This run uses the ASAP7 PDK with modified .lib files. The gates' delay, capacitance and power values were changed, so the results differ from those of the original ASAP7. The other PDK files (.lef, .gds, wire RC) are unchanged.

==> src/rtl/fifo_burst_reader.sv <==
// Burst reader for a word-counting first-word-fall-through FIFO: pops BURST_LEN words per burst
// onto a registered valid/ready stream. Define FLUSH_TIMEOUT_EN to flush partial bursts after an idle timeout.
module fifo_burst_reader #(
  parameter int DATA_WIDTH     = 8,
  parameter int ADDRESS_WIDTH  = 4,
  parameter int BURST_LEN      = 4,
  parameter int TIMEOUT_CYCLES = 16
) (
  input  logic                   clk,
  input  logic                   reset,
  input  logic                   enable,
  input  logic [DATA_WIDTH-1:0]  fifo_r_data,
  input  logic                   fifo_empty,
  input  logic [ADDRESS_WIDTH:0] fifo_word_count,
  output logic                   fifo_read,
  output logic [DATA_WIDTH-1:0]  m_data,
  output logic                   m_valid,
  output logic                   m_last,
  input  logic                   m_ready,
  output logic                   busy,
  output logic [15:0]            bursts_sent
);

  localparam int CW = ADDRESS_WIDTH + 1;
  localparam logic [CW-1:0] BURST_CNT = CW'(BURST_LEN);

  typedef enum logic [1:0] {IDLE, LOAD, DRAIN} state_e;

  state_e                 state_q;
  logic [CW-1:0]          remaining_q;
  logic [DATA_WIDTH-1:0]  m_data_q;
  logic                   m_valid_q;
  logic                   m_last_q;
  logic [15:0]            bursts_q;

  logic pop_d;
  logic handshake_d;
  logic last_done_d;
  logic full_ok_d;

  // A pop may only refill the output register when it is empty or being drained this cycle
  assign pop_d       = (state_q == LOAD) && (remaining_q != '0) && !fifo_empty &&
                       (!m_valid_q || m_ready);
  assign handshake_d = m_valid_q && m_ready;
  assign last_done_d = handshake_d && m_last_q;
  assign full_ok_d   = enable && (fifo_word_count >= BURST_CNT);

`ifdef FLUSH_TIMEOUT_EN
  localparam int TW = $clog2(TIMEOUT_CYCLES) + 1;
  localparam logic [TW-1:0] TIMER_END = TW'(TIMEOUT_CYCLES - 1);

  logic [TW-1:0] timer_q;
  logic          timer_run_d;
  logic          timeout_d;

  assign timer_run_d = enable && !fifo_empty && (fifo_word_count < BURST_CNT);
  assign timeout_d   = timer_run_d && (timer_q == TIMER_END);

  always_ff @(posedge clk or negedge reset) begin
    if (!reset) begin
      timer_q <= '0;
    end else if ((state_q == IDLE) && timer_run_d && !timeout_d) begin
      timer_q <= timer_q + 1'b1;
    end else begin
      timer_q <= '0;
    end
  end
`endif

  always_ff @(posedge clk or negedge reset) begin
    if (!reset) begin
      state_q     <= IDLE;
      remaining_q <= '0;
      m_data_q    <= '0;
      m_valid_q   <= 1'b0;
      m_last_q    <= 1'b0;
      bursts_q    <= '0;
    end else begin
      if (pop_d) begin
        m_data_q    <= fifo_r_data;
        m_valid_q   <= 1'b1;
        m_last_q    <= (remaining_q == CW'(1));
        remaining_q <= remaining_q - 1'b1;
      end else if (handshake_d) begin
        m_valid_q <= 1'b0;
        m_last_q  <= 1'b0;
      end

      case (state_q)
        IDLE: begin
          if (full_ok_d) begin
            remaining_q <= BURST_CNT;
            state_q     <= LOAD;
          end
`ifdef FLUSH_TIMEOUT_EN
          else if (timeout_d) begin
            remaining_q <= fifo_word_count;
            state_q     <= LOAD;
          end
`endif
        end
        LOAD: begin
          // The final word may already be accepted on the cycle its pop count hits zero
          if (remaining_q == '0) begin
            if (last_done_d) begin
              bursts_q <= bursts_q + 16'd1;
              state_q  <= IDLE;
            end else begin
              state_q <= DRAIN;
            end
          end
        end
        DRAIN: begin
          if (last_done_d) begin
            bursts_q <= bursts_q + 16'd1;
            state_q  <= IDLE;
          end
        end
        default: state_q <= IDLE;
      endcase
    end
  end

  assign fifo_read   = pop_d;
  assign m_data      = m_data_q;
  assign m_valid     = m_valid_q;
  assign m_last      = m_last_q;
  assign busy        = (state_q != IDLE);
  assign bursts_sent = bursts_q;

endmodule
==> config.mk <==
export PLATFORM = asap7
export DESIGN_NAME = fifo_burst_reader
export DESIGN_NICKNAME = d
export VERILOG_FILES = /design/src/rtl/fifo_burst_reader.sv
export SDC_FILE = /design/constraint.sdc
export NUM_CORES = 1
export LEC_CHECK = 0
export ABC_CLOCK_PERIOD_IN_PS = 250
export BC_NLDM_LIB_FILES = /design/modified/asap7sc7p5t_AO_RVT_FF_nldm_211120.lib /design/modified/asap7sc7p5t_INVBUF_RVT_FF_nldm_220122.lib /design/modified/asap7sc7p5t_OA_RVT_FF_nldm_211120.lib /design/modified/asap7sc7p5t_SIMPLE_RVT_FF_nldm_211120.lib /design/modified/asap7sc7p5t_SEQ_RVT_FF_nldm_220123.lib
export BUFFER_PORTS_ARGS = -buffer_cell BUFx4_ASAP7_75t_R
export CAP_MARGIN = 30
export CELL_PAD_IN_SITES_DETAIL_PLACEMENT = 1
export CELL_PAD_IN_SITES_GLOBAL_PLACEMENT = 1
export CORE_ASPECT_RATIO = 0.9
export CORE_MARGIN = 1
export CORE_UTILIZATION = 43
export CORNER = BC
export CTS_CLUSTER_SIZE = 30
export DETAILED_ROUTE_END_ITERATION = 12
export PLACE_DENSITY_LB_ADDON = 0.08
export SYNTH_ARGS = -nofsm -noshare
export SYNTH_HDL_FRONTEND = slang
export SYNTH_SLANG_ARGS = --single-unit
==> constraint.sdc <==
# times in ps, capacitances in fF
create_clock -name clk -period 250 [get_ports clk]
set_input_delay 37.5 -clock clk [delete_from_list [all_inputs] [get_ports clk]]
set_output_delay 37.5 -clock clk [all_outputs]
set_load 3 [all_outputs]
==> asap7_excerpts/config.mk <==
# Some lines of asap7/config.mk
# The design's config.mk overrides what is set with ?=.
export DONT_USE_CELLS          = *x1p*_ASAP7* *xp*_ASAP7*
export DONT_USE_CELLS          += SDF* ICG*
export IO_PLACER_H             ?= M4
export IO_PLACER_V             ?= M5
export PLACE_DENSITY ?= 0.60
export MIN_ROUTING_LAYER       ?= M2
export MIN_CLK_ROUTING_LAYER   ?= M4
export MAX_ROUTING_LAYER       ?= M7
==> asap7_excerpts/tech.lef <==
# Some lines of asap7/lef/asap7_tech_1x_201209.lef
LAYER M2
  TYPE ROUTING ;
  DIRECTION HORIZONTAL ;
  WIDTH 0.018 ;
  PITCH 0.045 0.036 ;
END M2
LAYER M3
  TYPE ROUTING ;
  DIRECTION VERTICAL ;
  PITCH 0.036 ;
  WIDTH 0.018 ;
END M3
LAYER M4
  TYPE ROUTING ;
  DIRECTION HORIZONTAL ;
  PITCH 0.048 ;
  WIDTH 0.024 ;
END M4
LAYER M5
  TYPE ROUTING ;
  DIRECTION VERTICAL ;
  PITCH 0.048 ;
  WIDTH 0.024 ;
END M5
LAYER M6
  TYPE ROUTING ;
  DIRECTION HORIZONTAL ;
  PITCH 0.064 ;
  WIDTH 0.032 ;
END M6
LAYER M7
  TYPE ROUTING ;
  DIRECTION VERTICAL ;
  PITCH 0.064 ;
  WIDTH 0.032 ;
  TYPE ROUTING ;
  DIRECTION VERTICAL ;
END M7
# Some lines of asap7/lef/asap7sc7p5t_28_R_1x_220121a.lef
SITE asap7sc7p5t
  CLASS CORE ;
  SIZE 0.054 BY 0.270 ;
END asap7sc7p5t
==> asap7_excerpts/setRC.tcl <==
# Some lines of asap7/setRC.tcl
# Resistance in kohm and capacitance in fF, per um of wire. Final timing uses extracted values instead.
set_layer_rc -layer M2 -resistance 4.62311E-02 -capacitance 1.84542E-01
set_layer_rc -layer M3 -resistance 3.63251E-02 -capacitance 1.53955E-01
set_layer_rc -layer M4 -resistance 2.03083E-02 -capacitance 1.89434E-01
set_layer_rc -layer M5 -resistance 1.93005E-02 -capacitance 1.71593E-01
set_layer_rc -layer M6 -resistance 1.18619E-02 -capacitance 1.76146E-01
set_layer_rc -layer M7 -resistance 1.25311E-02 -capacitance 1.47030E-01
set_wire_rc -signal -resistance 3.23151E-02 -capacitance 1.73323E-01
set_wire_rc -clock -resistance 5.13971E-02 -capacitance 1.44549E-01
==> asap7_excerpts/modified/cells.lib <==
/* Modified .lib (not the original ASAP7 values) */
/* An excerpt, not the whole library; the values are the modified ones that the flow read. Cells:
   for some kinds of gate, the type with the most total area after synthesis (run 1). It also covers
   part of the worst setup path after synthesis (run 1). Some of that path's arcs have their delay
   table, with only the index points near the path's slews and loads. The other tables are samples,
   cut to their first index points. All files have the units and conditions of the first. Other
   cells, attributes and tables are omitted. */
/* /design/modified/asap7sc7p5t_AO_RVT_FF_nldm_211120.lib (modified) */
library (asap7sc7p5t_AO_RVT_FF_nldm_211120) {
  delay_model : table_lookup;
  capacitive_load_unit (1,ff);
  leakage_power_unit : "1pW";
  time_unit : "1ps";
  voltage_unit : "1V";
  nom_voltage : 0.77;
  lu_table_template (delay_template_7x7_x1) {
    variable_1 : input_net_transition;
    variable_2 : total_output_net_capacitance;
  }
  cell (AO21x1_ASAP7_75t_R) {
    area : 0.08748;
    leakage_power () {
      value : 31.1657;
    }
    pin (Y) {
      direction : output;
      function : "(A1 * A2) + (B)";
      timing () {
        related_pin : "A1";
        timing_sense : positive_unate;
        timing_type : combinational;
        cell_rise (delay_template_7x7_x1) {
          index_1 ("5, 10, 20");
          index_2 ("0.72, 1.44, 2.88");
          values ( \
            "11.9363, 14.1383, 18.0824", \
            "12.7862, 14.9918, 18.9307", \
            "14.1934, 16.4394, 20.4201" \
          );
        }
      }
    }
    pin (A1) {
      direction : input;
      capacitance : 0.589008;
    }
    pin (A2) {
      direction : input;
      capacitance : 0.602464;
    }
    pin (B) {
      direction : input;
      capacitance : 0.60274;
    }
  }
}
/* /design/modified/asap7sc7p5t_INVBUF_RVT_FF_nldm_220122.lib (modified) */
library (asap7sc7p5t_INVBUF_RVT_FF_nldm_211120) {
  lu_table_template (delay_template_7x7_x1) {
    variable_1 : input_net_transition;
    variable_2 : total_output_net_capacitance;
  }
  power_lut_template (power_template_7x7_x1) {
    variable_1 : input_transition_time;
    variable_2 : total_output_net_capacitance;
  }
  cell (BUFx2_ASAP7_75t_R) {
    area : 0.0729;
    leakage_power () {
      value : 50.4476;
    }
    pin (Y) {
      direction : output;
      function : "A";
      timing () {
        related_pin : "A";
        timing_sense : positive_unate;
        timing_type : combinational;
        cell_rise (delay_template_7x7_x1) {
          index_1 ("5, 10");
          index_2 ("1.44, 2.88, 5.76");
          values ( \
            "14.5013, 17.1148, 21.749", \
            "16.2437, 18.8505, 23.4876" \
          );
        }
      }
    }
    pin (A) {
      direction : input;
      capacitance : 0.513567;
    }
  }
  cell (INVx1_ASAP7_75t_R) {
    area : 0.04374;
    leakage_power () {
      value : 17.6127;
    }
    pin (Y) {
      direction : output;
      function : "!A";
      timing () {
        related_pin : "A";
        timing_sense : negative_unate;
        timing_type : combinational;
        cell_rise (delay_template_7x7_x1) {
          index_1 ("5, 10, 20");
          index_2 ("0.72, 1.44, 2.88");
          values ( \
            "6.94988, 9.59248, 14.7671", \
            "8.92764, 11.8428, 16.9941", \
            "11.7266, 15.5987, 21.7003" \
          );
        }
      }
      internal_power () {
        related_pin : "A";
        rise_power (power_template_7x7_x1) {
          index_1 ("5, 10, 20");
          index_2 ("0.72, 1.44");
          values ( \
            "0.17797, 0.183293", \
            "0.171355, 0.174558", \
            "0.173665, 0.174917" \
          );
        }
      }
    }
    pin (A) {
      direction : input;
      capacitance : 0.546973;
    }
  }
}
/* /design/modified/asap7sc7p5t_OA_RVT_FF_nldm_211120.lib (modified) */
library (asap7sc7p5t_OA_RVT_FF_nldm_211120) {
  lu_table_template (delay_template_7x7_x1) {
    variable_1 : input_net_transition;
    variable_2 : total_output_net_capacitance;
  }
  cell (OAI21x1_ASAP7_75t_R) {
    area : 0.11664;
    leakage_power () {
      value : 55.8605;
    }
    pin (Y) {
      direction : output;
      function : "(!A1 * !A2) + (!B)";
      timing () {
        related_pin : "A1";
        timing_sense : negative_unate;
        timing_type : combinational;
        cell_rise (delay_template_7x7_x1) {
          index_1 ("5, 10");
          index_2 ("0.72, 1.44, 2.88");
          values ( \
            "8.76771, 10.971, 15.234", \
            "10.4989, 12.6677, 16.9438" \
          );
        }
      }
    }
    pin (A1) {
      direction : input;
      capacitance : 1.27639;
    }
    pin (A2) {
      direction : input;
      capacitance : 1.11129;
    }
    pin (B) {
      direction : input;
      capacitance : 1.42026;
    }
  }
}
/* /design/modified/asap7sc7p5t_SIMPLE_RVT_FF_nldm_211120.lib (modified) */
library (asap7sc7p5t_SIMPLE_RVT_FF_nldm_250407) {
  lu_table_template (delay_template_7x7) {
    variable_1 : input_net_transition;
    variable_2 : total_output_net_capacitance;
  }
  power_lut_template (power_template_7x7) {
    variable_1 : input_transition_time;
    variable_2 : total_output_net_capacitance;
  }
  cell (AND2x2_ASAP7_75t_R) {
    area : 0.08748;
    cell_leakage_power : 37.4697;
    leakage_power () {
      value : 37.4697;
    }
    pin (Y) {
      direction : output;
      function : "(A * B)";
      timing () {
        related_pin : "A";
        timing_sense : positive_unate;
        timing_type : combinational;
        cell_rise (delay_template_7x7) {
          index_1 ("5, 10, 20");
          index_2 ("1.44, 2.88, 5.76");
          values ( \
            "13.7802, 16.1398, 20.2101", \
            "14.7, 17.0573, 21.1223", \
            "16.3415, 18.7114, 22.7883" \
          );
        }
      }
    }
    pin (A) {
      direction : input;
      capacitance : 0.497664;
    }
    pin (B) {
      direction : input;
      capacitance : 0.50777;
    }
  }
  cell (NAND2x1_ASAP7_75t_R) {
    area : 0.08748;
    cell_leakage_power : 36.5114;
    leakage_power () {
      value : 36.5114;
    }
    pin (Y) {
      direction : output;
      function : "(!A) + (!B)";
      timing () {
        related_pin : "A";
        timing_sense : negative_unate;
        timing_type : combinational;
        cell_rise (delay_template_7x7) {
          index_1 ("5, 10");
          index_2 ("0.72, 1.44, 2.88");
          values ( \
            "7.36719, 9.26934, 12.9668", \
            "8.92428, 10.8378, 14.5605" \
          );
        }
      }
    }
    pin (A) {
      direction : input;
      capacitance : 0.776866;
    }
    pin (B) {
      direction : input;
      capacitance : 0.777996;
    }
  }
  cell (NOR2x1_ASAP7_75t_R) {
    area : 0.08748;
    cell_leakage_power : 33.9459;
    leakage_power () {
      value : 33.9459;
    }
    pin (Y) {
      direction : output;
      function : "(!A * !B)";
      timing () {
        related_pin : "A";
        timing_sense : negative_unate;
        timing_type : combinational;
        cell_rise (delay_template_7x7) {
          index_1 ("5, 10");
          index_2 ("0.72, 1.44");
          values ( \
            "7.89409, 10.0919", \
            "9.31204, 11.58" \
          );
        }
      }
    }
    pin (A) {
      direction : input;
      capacitance : 1.13302;
    }
    pin (B) {
      direction : input;
      capacitance : 1.14836;
    }
  }
  cell (OR3x1_ASAP7_75t_R) {
    area : 0.08748;
    cell_leakage_power : 32.0349;
    leakage_power () {
      value : 32.0349;
    }
    pin (Y) {
      direction : output;
      function : "(A) + (B) + (C)";
      timing () {
        related_pin : "C";
        timing_sense : positive_unate;
        timing_type : combinational;
        cell_fall (delay_template_7x7) {
          index_1 ("10, 20, 40, 80");
          index_2 ("0.72, 1.44");
          values ( \
            "25.1716, 28.3023", \
            "27.2489, 30.3652", \
            "30.3613, 33.5804", \
            "35.2199, 38.5707" \
          );
        }
      }
    }
    pin (A) {
      direction : input;
      capacitance : 0.516419;
    }
    pin (B) {
      direction : input;
      capacitance : 0.484418;
    }
    pin (C) {
      direction : input;
      capacitance : 0.510552;
    }
  }
  cell (OR3x2_ASAP7_75t_R) {
    area : 0.10206;
    pin (Y) {
      direction : output;
      function : "(A) + (B) + (C)";
      timing () {
        related_pin : "B";
        timing_sense : positive_unate;
        timing_type : combinational;
        cell_fall (delay_template_7x7) {
          index_1 ("5, 10, 20");
          index_2 ("2.88, 5.76, 11.52");
          values ( \
            "32.7286, 38.4827, 48.1555", \
            "34.0199, 39.7805, 49.4572", \
            "36.749, 42.5129, 52.1898" \
          );
        }
      }
    }
    pin (A) {
      direction : input;
      capacitance : 0.517111;
    }
    pin (B) {
      direction : input;
      capacitance : 0.484376;
    }
    pin (C) {
      direction : input;
      capacitance : 0.508292;
    }
  }
  cell (TIEHIx1_ASAP7_75t_R) {
    area : 0.04374;
    cell_leakage_power : 0.56215;
    leakage_power () {
      value : 0.56215;
    }
    pin (H) {
      direction : output;
      function : "1";
    }
  }
  cell (XNOR2x1_ASAP7_75t_R) {
    area : 0.17496;
    pin (Y) {
      direction : output;
      function : "(A * B) + (!A * !B)";
      timing () {
        related_pin : "B";
        timing_sense : non_unate;
        timing_type : combinational;
        cell_rise (delay_template_7x7) {
          index_1 ("5, 10, 20, 40");
          index_2 ("0.72, 1.44, 2.88");
          values ( \
            "6.7406, 8.48693, 11.8721", \
            "7.82774, 9.5634, 12.9536", \
            "9.43443, 11.4605, 15.1038", \
            "11.8324, 14.2593, 18.5055" \
          );
        }
      }
    }
    pin (A) {
      direction : input;
      capacitance : 1.16004;
    }
    pin (B) {
      direction : input;
      capacitance : 1.17248;
    }
  }
  cell (XNOR2x2_ASAP7_75t_R) {
    area : 0.16038;
    cell_leakage_power : 118.861;
    leakage_power () {
      value : 118.861;
    }
    pin (Y) {
      direction : output;
      function : "(A * B) + (!A * !B)";
      internal_power () {
        related_pin : "B";
        rise_power (power_template_7x7) {
          index_1 ("5, 10, 20");
          index_2 ("1.44, 2.88, 5.76");
          values ( \
            "1.92189, 1.95222, 1.97796", \
            "1.90353, 1.93205, 1.95936", \
            "1.8924, 1.92149, 1.94905" \
          );
        }
      }
    }
    pin (A) {
      direction : input;
      capacitance : 0.746746;
    }
    pin (B) {
      direction : input;
      capacitance : 0.699895;
    }
  }
}
/* /design/modified/asap7sc7p5t_SEQ_RVT_FF_nldm_220123.lib (modified) */
library (asap7sc7p5t_SEQ_RVT_FF_nldm_220123) {
  lu_table_template (delay_template_7x7) {
    variable_1 : input_net_transition;
    variable_2 : total_output_net_capacitance;
  }
  power_lut_template (passive_power_template_7x1) {
    variable_1 : input_transition_time;
  }
  cell (DFFASRHQNx1_ASAP7_75t_R) {
    area : 0.37908;
    leakage_power () {
      value : 120.123;
    }
    pin (QN) {
      direction : output;
      function : "IQN";
      timing () {
        related_pin : "CLK";
        timing_sense : non_unate;
        timing_type : rising_edge;
        cell_fall (delay_template_7x7) {
          index_1 ("5, 10");
          index_2 ("2.88, 5.76");
          values ( \
            "52.3674, 63.1567", \
            "54.0898, 64.8759" \
          );
        }
      }
    }
    pin (CLK) {
      direction : input;
      capacitance : 0.372332;
      internal_power () {
        when : "(!D * !RESETN * !SETN * !QN)";
        rise_power (passive_power_template_7x1) {
          index_1 ("5, 10, 20");
          values ( \
            "0.438195, 0.431855, 0.425713" \
          );
        }
      }
    }
    pin (D) {
      direction : input;
      capacitance : 0.461337;
    }
    pin (RESETN) {
      direction : input;
      capacitance : 0.594153;
    }
    pin (SETN) {
      direction : input;
      capacitance : 0.8617;
    }
    ff (IQN,IQNN) {
      clear : "!SETN";
      clocked_on : "CLK";
      next_state : "!D";
      preset : "!RESETN";
    }
  }
}
Results with the modified .lib:
* After elaboration in Yosys (flattened, before gate mapping)
Cells that the tools add are included.
Cells by class: $add $sub $neg 2, order comparisons 1, equality and inequality tests 6, multiplexer cells 14, reduce and logical (&&, ||, !) cells 17
Operator list (count):
- $mux W16 | 2
- $pmux W16 S2 | 1
- $add A16 B1 Y16 const B | 1
- $mux W5 | 3
- $mux W2 | 4
- $logic_and A1 B1 Y1 | 6
- $pmux W2 S3 | 1
- $reduce_bool A2 Y1 | 3
- $eq A5 B1 Y1 const B | 1
- $ge A5 B3 Y1 const B | 1
- $logic_not A5 Y1 | 1
- $reduce_bool A5 Y1 | 1
- $sub A5 B1 Y5 const B | 1
- $ne A2 B2 Y1 const B | 2
- $mux W1 | 3
- $reduce_and A3 Y1 | 1
- $eq A2 B1 Y1 const B | 1
- $eq A2 B2 Y1 const B | 1
- $logic_not A1 Y1 | 2
- $logic_not A2 Y1 | 1
- $ne A2 B1 Y1 const B | 1
- $reduce_and A2 Y1 | 1
- $logic_or A1 B1 Y1 | 1
Storage, ports and cells: register bits 33, input bits 18, output and inout port bits 28, logic and storage cells 46

* Depth between registers and ports, before layout
Gate-level depths: netlist (run 1).
depth after elaboration 7, gate-level depth with buffers 6, depth with buffers taken out 5

* Worst setup path after synthesis (run 1)
OpenSTA, ideal clock, no wires.
path type reg2reg, start point register bursts_q[0] (netlist: bursts_sent[0]), end point register bursts_q[15] (netlist: bursts_sent[15]), data arrival time 211.6 ps, required time 232.9 ps, path slack 21.3 ps, stages on the path, launching flop included 6, buffers on the path 0, clock period less this slack 228.7 ps, cells stage by stage DFFASRHQNx1 OR3x1 OR5x1 OR3x2 OR5x1 XNOR2x1
On the way: word-level cells in the longest chain between the ends 4
Ends and longest elaborated chain:
- start: declaration | RTL line 34 | logic [15:0] bursts_q;
- start signal: assignment | RTL line 106 | bursts_q <= bursts_q + 16'd1;
- start signal: assignment | RTL line 115 | bursts_q <= bursts_q + 16'd1;
- $add A16 B1 Y16 * | RTL line 106, 115
- $mux W16 * | RTL line 105, 114
- $mux W16 | RTL line 104 | if (remaining_q == '0) begin
- $pmux W16 S2 * | RTL line 89 | case (state_q)
Every way passes the cells marked *; elsewhere a longest branch is shown, timed or not. The select of a mux whose other input is x is not followed. A chain may end at the register's enable or synchronous reset.

* Worst setup path in the final report (run 1)
start point register bursts_q[1] (netlist: bursts_sent[1]), end point register bursts_q[15] (netlist: bursts_sent[15])
Same word-level chain as after synthesis.

* Cells and area after synthesis (run 1), for the excerpt's cell types
Instances and area:
- DFFASRHQNx1 | count 33, total area 12.510 um^2
- XNOR2x2 | count 13, total area 2.085 um^2
- INVx1 | count 32, total area 1.400 um^2
- AND2x2 | count 11, total area 0.962 um^2
- AO21x1 | count 9, total area 0.787 um^2
- OR3x1 | count 8, total area 0.700 um^2
- XNOR2x1 | count 4, total area 0.700 um^2
- NOR2x1 | count 4, total area 0.350 um^2
- OAI21x1 | count 3, total area 0.350 um^2
- OR3x2 | count 3, total area 0.306 um^2
- BUFx2 | count 3, total area 0.219 um^2
- NAND2x1 | count 2, total area 0.175 um^2
- TIEHIx1 | count 1, total area 0.044 um^2
- other types (14) | count 28, total area 3.164 um^2
- total | count 154, total area 23.751 um^2

* Cell delays on the worst setup path before layout (run 1)
OpenSTA, ideal clock, no wires.
Start of the path: path type reg2reg, clock arrival at the launching flip-flop 0.0 ps
Arc by arc:
- DFFASRHQNx1 | pins CLK->QN, edges rise->fall, input slew 0.0 ps, fanout 4, load 2.99 fF, arc delay 51.1 ps, output arrival 51.1 ps
- OR3x1 | pins C->Y, edges fall->fall, input slew 30.7 ps, fanout 1, load 0.44 fF, arc delay 27.7 ps, output arrival 78.8 ps
- OR5x1 | pins E->Y, edges fall->fall, input slew 9.2 ps, fanout 3, load 1.44 fF, arc delay 43.2 ps, output arrival 121.9 ps
- OR3x2 | pins B->Y, edges fall->fall, input slew 19.1 ps, fanout 7, load 3.53 fF, arc delay 37.8 ps, output arrival 159.8 ps
- OR5x1 | pins E->Y, edges fall->fall, input slew 19.4 ps, fanout 1, load 1.17 fF, arc delay 43.6 ps, output arrival 203.3 ps
- XNOR2x1 | pins B->Y, edges fall->rise, input slew 17.0 ps, fanout 1, load 0.46 fF, arc delay 8.3 ps, output arrival 211.6 ps
End of the path: data arrival time 211.6 ps, required time 232.9 ps, path slack 21.3 ps

Results with the modified .lib:
==> results.json, run 1 <==
{
  "initial_core_util_pct": 45.3,
  "wl_um": 492,
  "crit_required_ps": 276,
  "swShare_pct": 28.9,
  "p_clk_share_pct": 10.3,
  "post-route-period-util_pct": 96.2,
  "rsz0062_at_grt": "false",
  "cts_root_buf": "BUFx2",
  "max_freq_mhz": 4160,
  "cts-htree-levels": 2,
  "avgViaCountPerCell": 5.64,
  "yosys_warnings": 1,
  "synth_cells": 154,
  "clk_path_buf_depth": 2,
  "ant_nets": 0,
  "cts_hold_buf": 0,
  "cts_inserted_buffers": 5,
  "cp-start-kind": "register",
  "clkTransAtPathRegs_ps": 22,
  "grt_pass1_vias": 1717,
  "layout_common_cells": "43 x BUFx4, 33 x DFFASRHQNx1, 33 x TIEHIx1",
  "area_growth_pct": 36.9,
  "cap_violations": 0,
  "numPortBuffers": 43,
  "ys_ff_latch": 33,
  "num_io_pins": 46,
  "power_frac_comb_pct": 52.1,
  "clk_latency_ps": 40,
  "status": "completed",
  "arrival_ps": 267,
  "powerDensity_mw_per_mm2": 29200,
  "drive_above_1_share_pct": 44.0,
  "skew_ps": 3.43,
  "cts_tree": "built",
  "via_count": 1681,
  "yosysSeqAreaShare_pct": 52.7,
  "rows": 25,
  "nets": 265,
  "seq_power_share_pct": 37.6,
  "max_slew_margin_pct": 81.8,
  "nFillCells": 410,
  "drc": 0,
  "seq_area_um2": 12.5,
  "hold_viol": 0,
  "first_iter_violations": 52,
  "diodes": 0,
  "gp_congestion": 0.549,
  "worst_pin_slew_ps": 58.2,
  "syn_area_um2": 23.8,
  "dr.pass1.iters": 3,
  "setup_viol": 0,
  "layout_min_cycle_time_ps": 241,
  "grt_max_degree": 34,
  "dp_hpwl_um": 389,
  "final-max-slew-violation-count": 0,
  "syn_avg_cell_area_um2": 0.154,
  "wl_per_cell_um": 1.65,
  "finalSetupTns_ps": 0,
  "clock_sinks": 33,
  "dieHeight_um": 9.05,
  "p_sw_uw": 274,
  "die_w_um": 9.83,
  "ir_drop_uv": 5840,
  "multi_input_area_um2": 9.43,
  "overflow": 0,
  "p_leak_uw": 0.00993,
  "cp-end-kind": "register",
  "core_um2": 52.5,
  "cp_max_fo": 7,
  "track_usage_pct": 7.19,
  "synthDistinctLibCells": 27,
  "final_common_cell": "BUFx4",
  "grt_pass1_wl_um": 812,
  "die_area_um2": 89.0,
  "setup.worst_path.class": "reg -> reg",
  "p_int_uw": 675,
  "finish.utilization_pct": 61.9,
  "hold_path.class": "in -> async"
}
Yosys cell counts:
master / instances / area share (%)
TIEHIx1: 1 / 0.18
OR3x1: 8 / 2.9
OR2x2: 7 / 2.6
BUFx6f: 1 / 0.61
OA21x2: 1 / 0.43
NAND2x1: 2 / 0.74
OR4x2: 2 / 0.98
XNOR2x2: 13 / 8.8
AND4x2: 1 / 0.49
OR3x2: 3 / 1.3
XNOR2x1: 4 / 2.9
DFFASRHQNx1: 33 / 53
AOI211x1: 1 / 0.74
OR4x1: 1 / 0.43
NOR2x1: 4 / 1.5
BUFx2: 3 / 0.92
NOR3x1: 2 / 1.4
OR2x4: 2 / 0.98
INVx1: 32 / 5.9
OR5x1: 4 / 2.0
AND2x2: 11 / 4.1
OA211x2: 1 / 0.49
AND3x1: 2 / 0.74
AO21x1: 9 / 3.3
AND5x1: 2 / 0.98
OAI21x1: 3 / 1.5
OR3x4: 1 / 0.55
what timing repair did:
item / CTS / global route
resized for setup: 0 / 1
cloned: 0 / 0
setup endpoints to repair: 1 / 1
setup buffers: 5 / 1
pin swaps: 0 / 1
flip-flops by register name, summed over array words and instances, names as in the netlist:
name / count
bursts_sent: 16
m_data: 8
m_last: 1
m_valid: 1
remaining_q: 5
state_q: 2
per-stage QoR:
| step | hold slack (ps) | total power, µW | instance area [µm²] | setup slack [ps] | cells |
|---|---|---|---|---|---|
| 3_3_place_gp | 45.5 | 825 | 31.4 | 16.0 | 284 |
| 3_5_place_dp | 46.7 | 835 | 31.4 | 13.1 | 284 |
| 2_1_floorplan | 18.6 | 683 | 25.2 | 21.3 | 186 |
| 5_1_grt | 1.56 | 980 | 32.5 | 1.74 | 298 |
| 6_report | 2.76 | 950 | 32.5 | 9.44 | 298 |
| 4_1_cts | 2.84 | 948 | 32.4 | 0.235 | 297 |
worst max-delay path: stages, from the launching register on:
cell and delay, ps:
DFFASRHQNx1 56, OR3x1 29, OR5x1 45, OR3x2 41
OR5x1 45, XNOR2x1 9
worst paths after layout:
check | from | endpoint | slack (ps) | cells after the start
max in group asynchronous | reset | m_data[5]$_DFFE_PN0P_ | 229 | 1
min reg2reg | bursts_sent[15]$_DFFE_PN0P_ | bursts_sent[15]$_DFFE_PN0P_ | 46 | 2
max reg2reg | bursts_sent[1]$_DFFE_PN0P_ | bursts_sent[15]$_DFFE_PN0P_ | 9 | 5
min in group clk | fifo_r_data[1] | m_data[1]$_DFFE_PN0P_ | 13 | 2
min | reset | bursts_sent[6]$_DFFE_PN0P_ | 3 | 1
max | bursts_sent[1]$_DFFE_PN0P_ | bursts_sent[15]$_DFFE_PN0P_ | 9 | 5
power groups by stage:
stage / Sequential, µW / Combinational [µW] / Clock (µW)
after floorplan: 372 / 311 / 0
after global placement: 370 / 455 / 0
after detailed placement: 372 / 463 / 0
after CTS: 358 / 491 / 99.6
after global routing: 360 / 515 / 105
final: 357 / 495 / 97.7
cell families (layout without fill, tap and decap cells):
| group | Yosys count | after routing | share of synthesized area, % |
|---|---|---|---|
| flops | 33 | 33 | 52.7 |
| simple gates | 52 | 52 | 21.5 |
| other cells | 1 | 33 | 0.184 |
| buf+inv | 36 | 98 | 7.43 |
| xor+xnor | 17 | 17 | 11.7 |
| compound gates | 15 | 15 | 6.45 |
area by class of cell:
type                    count  share of cell area (%)
repair buffers             58                    17.5
tie cells                  33                    4.44
clock inverters             2                   0.359
inverters                  32                    4.35
flip-flops and latches     33                    38.5
multi-input cells          84                    29.0
clock buffers               6                    1.35
well taps                  50                    4.48
per-layer routing:
metal	up-vias	track usage (%)	wire length (µm)
M3	87	15.2	251
M4	32	2.57	37
M7	-	0	0
M2	932	14.7	176
M5	0	2.53	26
M1	630	-	-
M6	0	0	0
(Power assumes the default switching activity.)
==> run 2, diff against run 1 <==
--- a/config.mk
+++ b/config.mk
@@ -19,4 +19,5 @@
 export DETAILED_ROUTE_END_ITERATION = 12
 export PLACE_DENSITY_LB_ADDON = 0.08
+export SLEW_MARGIN = 15
 export SYNTH_ARGS = -nofsm -noshare
 export SYNTH_HDL_FRONTEND = slang
==> constraint.sdc (replaced) <==
# times in ps, capacitances in fF
create_clock -name clk -period 250 [get_ports clk]
set_input_delay 37.5 -clock clk [delete_from_list [all_inputs] [get_ports clk]]
set_output_delay 37.5 -clock clk [all_outputs]
set_load 1 [all_outputs]
Results with the modified .lib:
==> run 2 against run 1 <==
  * The flow now finishes with violations (hold timing)
  * Critical path depth down 1
  * Clock power up 23%
  * Sequential cell count unchanged
  * Combinational power down 8.5%
  * Sequential power about the same
  * First-iteration DRC count down 63%
  * Die area unchanged
  * Total power down 1.9%
  * Fmax down 0.75%
  * Global-route usage down 0.13 points
  * Wire length down 0.81%
  * Largest power group unchanged
  * Highest routed layer unchanged
==> results.json, run 2 (same netlist as run 1, synthesis figures left out) <==
{
  "timing.rr.start": "state_q[1]$_DFFE_PN0P_",
  "drive_above_1_share_pct": 43.9,
  "cts_hold_buf": 0,
  "cts_inserted_buffers": 5,
  "worst_pin_slew_ps": 62.3,
  "p_leak_uw": 0.00989,
  "clk_path_buf_depth": 2,
  "ant_nets": 0,
  "setup.worst_path.class": "reg -> out",
  "critPathMaxStageDelay_ps": 57,
  "arrival_ps": 205,
  "max_freq_mhz": 4130,
  "grt_max_degree": 34,
  "avgViaCountPerCell": 5.69,
  "status": "finished with violations",
  "dp.cells": 283,
  "diodes": 0,
  "via_count": 1685,
  "slowest_stage": "DFFASRHQNx1",
  "cts_root_buf": "BUFx2",
  "track_usage_pct": 7.06,
  "violations": "hold timing",
  "dr.pass1.iters": 3,
  "nFillCells": 393,
  "rows": 25,
  "post-route-period-util_pct": 97.0,
  "whs_ps": -0.474,
  "die_w_um": 9.83,
  "hold_path.class": "in -> async",
  "postLayoutCellArea_um2": 32.6,
  "die_area_um2": 89.0,
  "cp_cell_sequence": "AND5x2, OR5x1, INVx2, BUFx4",
  "cp-end-kind": "output pin",
  "cap_violations": 0,
  "drc": 0,
  "overflow": 0,
  "final-max-slew-violation-count": 0,
  "r2r_cells": 6,
  "clock_sinks": 33,
  "cp-start-kind": "register",
  "gp_congestion": 0.540,
  "max_slew_margin_pct": 80.5,
  "num_io_pins": 46,
  "skew_ps": 3.54,
  "clk_latency_ps": 41,
  "rsz0062_at_grt": "false",
  "core_um2": 52.5,
  "cts_tree": "built",
  "layout_common_cells": "43 x BUFx4, 33 x DFFASRHQNx1, 33 x TIEHIx1",
  "dieHeight_um": 9.05,
  "ir_drop_uv": 4820,
  "r2r_setup_slack_ps": 12,
  "hold_viol": 2,
  "cts-htree-levels": 2,
  "dp_hpwl_um": 381,
  "cp_max_fo": 3,
  "wl_um": 488,
  "grt_pass1_wl_um": 796,
  "setup_viol": 0,
  "wl_per_cell_um": 1.65,
  "area_growth_pct": 37.4,
  "largest_reg_flops": 16,
  "final_common_cell": "BUFx4",
  "grt_pass1_vias": 1675,
  "reg2reg_to": "bursts_sent[15]$_DFFE_PN0P_",
  "finalSetupTns_ps": 0,
  "clkTransAtPathRegs_ps": 23,
  "crit_required_ps": 213,
  "layout_min_cycle_time_ps": 242,
  "initial_core_util_pct": 45.3,
  "numPortBuffers": 43,
  "powerDensity_mw_per_mm2": 28500,
  "fin_cells": 296,
  "nets": 263,
  "dpl_cell_area_um2": 31.3,
  "first_iter_violations": 19
}
run 2: worst max path at each step:
stage,from,endpoint,cells after the start
detailed placement,bursts_sent[1]$_DFFE_PN0P_,bursts_sent[15]$_DFFE_PN0P_,5
CTS,remaining_q[4]$_DFF_PN0_,fifo_read,4
global placement,bursts_sent[1]$_DFFE_PN0P_,bursts_sent[15]$_DFFE_PN0P_,5
finish,remaining_q[4]$_DFF_PN0_,fifo_read,4
floorplan,bursts_sent[0]$_DFFE_PN0P_,bursts_sent[15]$_DFFE_PN0P_,5
global route,remaining_q[4]$_DFF_PN0_,fifo_read,4
run 2: layer usage:
| layer | vias to the layer above | GRT usage, % | wire, µm |
|---|---|---|---|
| M6 | 0 | 0 | 0 |
| M5 | 0 | 2.63 | 24 |
| M1 | 624 | - | - |
| M2 | 932 | 14.0 | 170 |
| M7 | - | 0 | 0 |
| M4 | 30 | 3.29 | 48 |
| M3 | 99 | 14.7 | 245 |
run 2: area by class of cell:
| cell class | instances | area (µm²) | share of cell area (%) |
|---|---|---|---|
| inverters | 32 | 1.41 | 4.33 |
| repair buffers | 56 | 5.53 | 16.9 |
| tie cells | 33 | 1.44 | 4.42 |
| well taps | 50 | 1.46 | 4.47 |
| clock buffers | 7 | 0.612 | 1.88 |
| flip-flops and latches | 33 | 12.5 | 38.3 |
| multi-input cells | 84 | 9.61 | 29.4 |
| clock inverters | 1 | 0.0729 | 0.223 |
run 2: metrics by stage:
stage	util (%)	total power [µW]	worst slack, ps	hold WS [ps]
floorplan	-	649	21.5	18.6
global placement	59.7	786	16.2	45.7
detailed placement	59.7	797	14.3	46.2
CTS	61.5	927	2.06	3.36
global route	62.2	961	0.839	0.863
finish	62.2	932	7.62	-0.474
run 2: power by group:
group          internal [µW]  switching [µW]  total [µW]
Sequential               329            30.2         359
Clock                   63.5            56.3         120
Combinational            297             155         453
run 2: worst max-delay path: cells and delay by family, from the launching register on:
family,cells,cell delay [ps]
simple gates,2,73
flops,1,57
buf+inv,2,33
run 2: timing repair:
action / CTS / global route
endpoints found under the setup margin: 1 / 1
hold endpoints to repair: 0 / 0
setup buffers: 3 / 2
gates resized for setup: 0 / 2
pin swaps: 1 / 0
